### config.mk
export PLATFORM = asap7
export DESIGN_NAME = rw_manager_ac_ram
export DESIGN_NICKNAME = d
export VERILOG_FILES = /design/src/rtl/rw_manager_ac_pkg.sv /design/src/rtl/rw_manager_ac_mem_array.sv /design/src/rtl/rw_manager_ac_ram.sv
export SDC_FILE = /design/constraint.sdc
export NUM_CORES = 2
export LEC_CHECK = 0
export BUFFER_PORTS_ARGS = -buffer_cell BUFx2_ASAP7_75t_R
export CORE_AREA = 1 1 55.5 55.7
export CORNER = BC
export CTS_CLUSTER_DIAMETER = 8
export DETAILED_ROUTE_END_ITERATION = 7
export DIE_AREA = 0 0 56.5 56.7
export PLACE_DENSITY = 0.76
export SYNTH_ARGS = -nofsm -noshare
export SYNTH_HDL_FRONTEND = slang
export SYNTH_SLANG_ARGS = --single-unit
### constraint.sdc
# times in ps, capacitances in fF
create_clock -name clock -period 650 [get_ports clock]
set_input_delay 0 -clock clock [delete_from_list [all_inputs] [get_ports clock]]
set_output_delay 0 -clock clock [all_outputs]
set_load 0.5 [all_outputs]
### src/rtl/rw_manager_ac_pkg.sv
// Shared types and helpers for the writable RW manager AC instruction store.
package rw_manager_ac_pkg;

  typedef enum logic [0:0] {
    S_SCRUB = 1'b0,
    S_READY = 1'b1
  } ac_state_e;

  // AC word issued when the sequencer has nothing to drive.
  localparam logic [31:0] AC_NOP_WORD = 32'h0000_0000;

  localparam int PAR_MAX_W = 256;

  // Even parity; callers zero-extend to PAR_MAX_W, which leaves the result unchanged.
  function automatic logic even_parity(input logic [PAR_MAX_W-1:0] word);
    return ^word;
  endfunction

endpackage

### src/rtl/rw_manager_ac_mem_array.sv
// Simple dual-port word array: one write port, one registered read port, old data on collision.
module rw_manager_ac_mem_array
  import rw_manager_ac_pkg::*;
#(
  parameter int WIDTH      = 33,
  parameter int ADDR_WIDTH = 6,
  parameter int DEPTH      = 64
) (
  input  logic                  clock,
  input  logic                  we,
  input  logic [ADDR_WIDTH-1:0] waddr,
  input  logic [WIDTH-1:0]      wdata,
  input  logic                  re,
  input  logic [ADDR_WIDTH-1:0] raddr,
  output logic [WIDTH-1:0]      rdata
);

  logic [WIDTH-1:0] mem [DEPTH];

  // Write port; storage is deliberately not reset.
  always_ff @(posedge clock) begin
    if (we) begin
      mem[waddr] <= wdata;
    end
  end

  // Registered read port, samples the array before this edge's write lands.
  always_ff @(posedge clock) begin
    if (re) begin
      rdata <= mem[raddr];
    end
  end

endmodule

### src/rtl/rw_manager_ac_ram.sv
// Writable AC instruction store: reset-time scrub, runtime patch port, 2-cycle reads, sticky parity.
module rw_manager_ac_ram
  import rw_manager_ac_pkg::*;
#(
  parameter int          DATA_WIDTH       = 32,
  parameter int          ADDR_WIDTH       = 6,
  parameter int          DEPTH            = 64,
  parameter int          RESTORE_ON_RESET = 1,
  parameter logic [31:0] DEFAULT_WORD     = AC_NOP_WORD,
  parameter int          PARITY_EN        = 1
) (
  input  logic                  clock,
  input  logic                  reset,
  input  logic                  rden,
  input  logic [ADDR_WIDTH-1:0] rdaddress,
  output logic [DATA_WIDTH-1:0] q,
  output logic                  q_valid,
  input  logic                  wren,
  input  logic [ADDR_WIDTH-1:0] wraddress,
  input  logic [DATA_WIDTH-1:0] data,
  input  logic                  wr_flip_par,
  output logic                  wr_err,
  output logic                  ready,
  output logic                  parity_err,
  input  logic                  err_clr
);

  localparam int                    PW          = (PARITY_EN != 0) ? 1 : 0;
  localparam int                    MW          = DATA_WIDTH + PW;
  localparam logic [ADDR_WIDTH:0]   DEPTH_L     = (ADDR_WIDTH + 1)'(DEPTH);
  localparam logic [ADDR_WIDTH-1:0] LAST_ADDR   = ADDR_WIDTH'(DEPTH - 1);
  localparam logic [DATA_WIDTH-1:0] DEFAULT_L   = DATA_WIDTH'(DEFAULT_WORD);
  localparam ac_state_e             RESET_STATE = (RESTORE_ON_RESET != 0) ? S_SCRUB : S_READY;

  ac_state_e             state_r;
  logic                  ready_r;
  logic [ADDR_WIDTH-1:0] scrub_addr_r;

  logic                  rd_req_r;
  logic                  rd_oor_r;
  logic [DATA_WIDTH-1:0] q_r;
  logic                  q_valid_r;
  logic                  wr_err_r;
  logic                  parity_err_r;

  logic                  wr_in_range_s;
  logic                  rd_in_range_s;
  logic                  wr_ok_s;
  logic                  rd_ok_s;
  logic                  scrub_active_s;
  logic                  mem_we_s;
  logic                  mem_re_s;
  logic [ADDR_WIDTH-1:0] mem_waddr_s;
  logic [DATA_WIDTH-1:0] wr_word_s;
  logic                  wr_par_s;
  logic [MW-1:0]         mem_wdata_s;
  logic [MW-1:0]         mem_rdata_s;
  logic                  rd_bad_s;

  // Range compares run on the full unsigned address so DEPTH < 2**ADDR_WIDTH works.
  assign wr_in_range_s  = ({1'b0, wraddress} < DEPTH_L);
  assign rd_in_range_s  = ({1'b0, rdaddress} < DEPTH_L);
  assign wr_ok_s        = wren & ready_r & wr_in_range_s & ~reset;
  assign rd_ok_s        = rden & ready_r & ~reset;
  assign mem_re_s       = rd_ok_s & rd_in_range_s;
  assign scrub_active_s = (state_r == S_SCRUB) & ~reset;

  // Write-port mux: the scrub owns the port until the array is ready.
  always_comb begin
    mem_we_s    = 1'b0;
    mem_waddr_s = '0;
    wr_word_s   = '0;
    wr_par_s    = 1'b0;
    if (scrub_active_s) begin
      mem_we_s    = 1'b1;
      mem_waddr_s = scrub_addr_r;
      wr_word_s   = DEFAULT_L;
      wr_par_s    = even_parity(PAR_MAX_W'(DEFAULT_L));
    end else if (wr_ok_s) begin
      mem_we_s    = 1'b1;
      mem_waddr_s = wraddress;
      wr_word_s   = data;
      wr_par_s    = even_parity(PAR_MAX_W'(data)) ^ wr_flip_par;
    end else begin
      mem_we_s    = 1'b0;
    end
  end

  generate
    if (PW == 1) begin : g_par
      assign mem_wdata_s = {wr_par_s, wr_word_s};
      assign rd_bad_s    = ^mem_rdata_s;
    end else begin : g_nopar
      assign mem_wdata_s = wr_word_s;
      assign rd_bad_s    = 1'b0;
    end
  endgenerate

  rw_manager_ac_mem_array #(
    .WIDTH      (MW),
    .ADDR_WIDTH (ADDR_WIDTH),
    .DEPTH      (DEPTH)
  ) u_mem (
    .clock (clock),
    .we    (mem_we_s),
    .waddr (mem_waddr_s),
    .wdata (mem_wdata_s),
    .re    (mem_re_s),
    .raddr (rdaddress),
    .rdata (mem_rdata_s)
  );

  // Scrub/ready FSM: one default word per cycle, ready rises on the edge that writes the last word.
  always_ff @(posedge clock) begin
    if (reset) begin
      state_r      <= RESET_STATE;
      ready_r      <= 1'b0;
      scrub_addr_r <= '0;
    end else begin
      case (state_r)
        S_SCRUB: begin
          if (scrub_addr_r == LAST_ADDR) begin
            state_r      <= S_READY;
            ready_r      <= 1'b1;
            scrub_addr_r <= '0;
          end else begin
            scrub_addr_r <= scrub_addr_r + ADDR_WIDTH'(1);
          end
        end
        S_READY: begin
          ready_r <= 1'b1;
        end
        default: begin
          state_r      <= RESET_STATE;
          ready_r      <= 1'b0;
          scrub_addr_r <= '0;
        end
      endcase
    end
  end

  // Read pipeline output stage, write reject pulse and sticky parity flag (set beats clear).
  always_ff @(posedge clock) begin
    if (reset) begin
      rd_req_r     <= 1'b0;
      rd_oor_r     <= 1'b0;
      q_r          <= '0;
      q_valid_r    <= 1'b0;
      wr_err_r     <= 1'b0;
      parity_err_r <= 1'b0;
    end else begin
      rd_req_r  <= rd_ok_s;
      rd_oor_r  <= ~rd_in_range_s;
      q_valid_r <= rd_req_r;
      if (rd_req_r) begin
        q_r <= rd_oor_r ? '0 : mem_rdata_s[DATA_WIDTH-1:0];
      end
      wr_err_r <= wren & ~wr_ok_s;
      if (rd_req_r & ~rd_oor_r & rd_bad_s) begin
        parity_err_r <= 1'b1;
      end else if (err_clr) begin
        parity_err_r <= 1'b0;
      end
    end
  end

  assign q          = q_r;
  assign q_valid    = q_valid_r;
  assign wr_err     = wr_err_r;
  assign ready      = ready_r;
  assign parity_err = parity_err_r;

endmodule

==> run_results.csv <==
group,metric,value,unit
sta,fin_tns_setup,0,ps
finish,area_of_the_multi_input_gates,700,sq um
pwr,power_switching,2.83,mW
synthesis,synthTopCellsByCount,"2189 x DFFHQNx1_ASAP7_75t_R, 1808 x AO21x1_ASAP7_75t_R, 1534 x NOR2x1_ASAP7_75t_R",
sta,final-setup-viol-count,0,
place,port_buffers,85,
clocking,ctsResizeCount,0,
synthesis,yosysTopAreaCell,"DFFHQNx1_ASAP7_75t_R",
hold_path,min_path_type,"in2reg",
place,pre_cts_slack,210,ps
worst_setup_path,worst-endpoint-arrival,541,ps
synthesis,synth-warning-count,1,
worst_setup_path,crit_fanout,32,
routing,route.vias.total,102000,
hold_path,hp-start,"data[21]",
finish,layout.area.seq,638,sq um
finish,area_delta_synth_final,3.18,%
synthesis,synth.area.top_cells,"DFFHQNx1_ASAP7_75t_R 43%, AO21x1_ASAP7_75t_R 11%, NOR2x1_ASAP7_75t_R 9.1%, NAND2x1_ASAP7_75t_R 8.9%, OA211x2_ASAP7_75t_R 8.0%",
synthesis,syn-cell-area,1470,sq um
synthesis,synth.net_count,11600,
worst_setup_path,setup.worst_path.start,"state_r$_SDFF_PP0_",
synthesis,synth_top_flop_cell,"DFFHQNx1_ASAP7_75t_R",
worst_setup_path,critical_path.endpoint_type,"register",
sta,fin_worst_hold_slack,15.0,ps
synthesis,ys_seq_elements,2189,
routing,drt_iter0_markers,2883,
finish,final_cell_area,1520,sq um
routing,route.detailed.wl_per_inst,3.11,um
synthesis,post-synth-top-count-cell,"DFFHQNx1_ASAP7_75t_R",
routing,detail-route-antenna-nets,0,
place,detailedPlacementHpwl,21.9,mm
worst_setup_path,worstSetupPathDepth,7,
place,placed_area,1430,sq um
clocking,cts_max_path_buffers,3,
outcome,run_status,"finished, final reports clean",
worst_setup_path,critical_path.top_delay_family,"simple AND/OR/NAND/NOR gates",
routing,routed-wl-m3,18.5,mm
routing,drcViolationCount,0,
floorplan,placeableCoreArea,2970,sq um
floorplan,initial_cell_density_of_the_core,0.497,
finish,post_route_cells_drive_above_1_share,0.241,
sta,setup_ws,191,ps
synthesis,postSynth.asyncResetShare,0,
clocking,clkTransAtPathRegs,14,ps
sta,unrepaired_setup_endpoints_after_global_routing,"false",
floorplan,ios,86,
global_route,overall_track_demand_over_capacity_in_global_routing,0.132,
worst_setup_path,start_kind,"register",
worst_setup_path,crit_buf_inv,2,
synthesis,synth.distinct_cells,37,
worst_setup_path,crit_required,731,ps
clocking,cts_sinks,2189,
finish,fillers,13300,
routing,detail_route.first_pass.iterations,4,
worst_setup_path,cp_cell_sequence,"INVx2 -> OR2x2 -> AO21x1 -> AND3x1 -> NAND2x2 -> BUFx3 -> OA21x2",
global_route,grt_max_degree,141,
routing,via_per_inst,8.70,
sta,worst_slew_margin_rel,0.0561,
clocking,tritoncts,"built",
worst_setup_path,max_stage_delay,113,ps
floorplan,std_cell_rows,202,
pwr,p_clk_frac,0.442,
finish,num_antenna_cells,0,
sta,post-route-period-util,0.707,
pwr,power_switching_share,0.236,
worst_setup_path,worst_r2r_path_depth,7,
sta,fmax,2.18,GHz
sta,worst-slew-pin-transition,302,ps
floorplan,die_w,56.5,um
global_route,grt_pass1_wl,52.9,mm
synthesis,ys_seq_area_frac,0.433,
routing,finalWirelength,36.6,mm
global_route,number_of_global_route_vias_before_repair,89300,
clocking,cts_buffers,130,
clocking,worstSkewPairLatency,96,ps
routing,detailroute.wirelength.m4,4.65,mm
finish,final_net_count,11100,
synthesis,synth.avg_cell_area,0.128,sq um
clocking,clock_tree.htree_level_count,4,
worst_setup_path,r2r_start,"state_r$_SDFF_PP0_",
routing,wl_m2,12.2,mm
sta,final-hold-violation-count,0,
sta,report.final.slew_viol_count,0,
pwr,internal_power,9.18,mW
pwr,p_leak,1010,nW
sta,final.setup_skew,12.9,ps
synthesis,postSynthCellCount,11600,
clocking,post-cts-setup-buffers,0,
pwr,seq_power_share,0.453,
pwr,power_density,7890,nW/um^2
floorplan,die_height,56.7,um
clocking,cts_root_buffer,"BUFx16f_ASAP7_75t_R",
floorplan,dieArea,3200,sq um
place,globalplace.congestion,0.593,
run,maxCapViolCount,0,
worst_setup_path,crit_slowest_cell,"NAND2x2_ASAP7_75t_R",
pwr,worst_ir_drop_vdd,0.00482,V
pwr,total_power,12.0,mW
hold_path,min_delay_path_depth,6,
pwr,share_comb_of_total_power,0.105,
worst_setup_path,setup.worst_path.class,"reg2reg",
synthesis,synth_largest_type_area_fraction,0.433,
sta,layout_min_cycle_time,459,ps
global_route,gr-total-overflow,0,
[metal layers]
layer  up-vias  track usage  part of all wire
M1       37400            -                 -
M2       56400        0.296              0.33
M3        7729        0.285              0.51
M4         720       0.0298              0.13
M5           6       0.0274             0.032
M6           2     0.000305           0.00041
M7           -     0.000446           0.00038
[repair_timing]
item	CTS	global route
endpoints found under the setup margin	0	0
endpoints found under the hold margin	1224	0
hold buffers	164	0
[layout make-up]
type	instances	area share
clock inverters	51	0.00720
well taps	608	0.0117
clock buffers	187	0.0450
repair buffers	449	0.0259
flip-flops and latches	2189	0.420
inverters	1060	0.0306
multi-input cells	7204	0.460
[power by group through the flow]
stage	Combinational, mW	Sequential [mW]	Clock (mW)
after detailed placement	1.22	5.62	0
after floorplan	1.17	5.61	0
after global routing	1.29	5.44	5.44
after CTS	1.24	5.45	5.30
final	1.25	5.44	5.31
after global placement	1.21	5.62	0
[logic make-up (layout without fill, tap and decap cells)]
logic type	after synthesis	after routing	synth area share
buffers and inverters	2169	1747	0.0928
AO/OA/AOI/OAI	3631	3631	0.257
XOR/XNOR	66	66	0.00732
AND/OR/NAND/NOR	3507	3507	0.210
flip-flops	2189	2189	0.433
[state kept, by name (all words and copies together) (netlist names)]
register      cells
q_valid           1
ready             1
scrub_addr_r      6
state_r           1
rd_req_r          1
u_mem.mem      2112
q                32
parity_err        1
u_mem.rdata      33
wr_err            1
[cells in the final DEF (no fill, tap or decap), drive strengths merged, types with 6 or more instances in the layout]
master and count:
XNOR2 59, OA211 1015, OR5 10, CKINVDC 19, NOR2 1534, AND3 215
OA33 206, OA222 18, AO31 64, AO21 1809, AND2 170, DFFHQN 2189
INV 1092, OR2 6, AO32 45, OA21 426, OR3 17, XOR2 7
NAND2 1514, BUF 636, OR4 38, AOI21 47
[path summary, 6_finish.rpt]
kind         slack [ps]                          end
max                 191  u_mem.mem[33][31]$_DFFE_PP_
min                  15  u_mem.mem[63][21]$_DFFE_PP_
max reg2reg         191  u_mem.mem[33][31]$_DFFE_PP_
min reg2reg          45   u_mem.mem[9][16]$_DFFE_PP_
[worst reg2reg max path, stage delays in order (launching register included)]
cell and delay (ps):
DFFHQNx1_ASAP7_75t_R 71, INVx2_ASAP7_75t_R 27, OR2x2_ASAP7_75t_R 24, AO21x1_ASAP7_75t_R 26
AND3x1_ASAP7_75t_R 92, NAND2x2_ASAP7_75t_R 124, BUFx3_ASAP7_75t_R 52, OA21x2_ASAP7_75t_R 29
[per-stage QoR]
stage | cells | utilization
2_1_floorplan | 11600 | -
3_3_place_gp | 11300 | 0.482
3_5_place_dp | 11300 | 0.482
4_1_cts | 11700 | 0.512
5_1_grt | 11700 | 0.512
6_report | 11700 | 0.512
No activity file was read; power rests on OpenSTA's default activity.
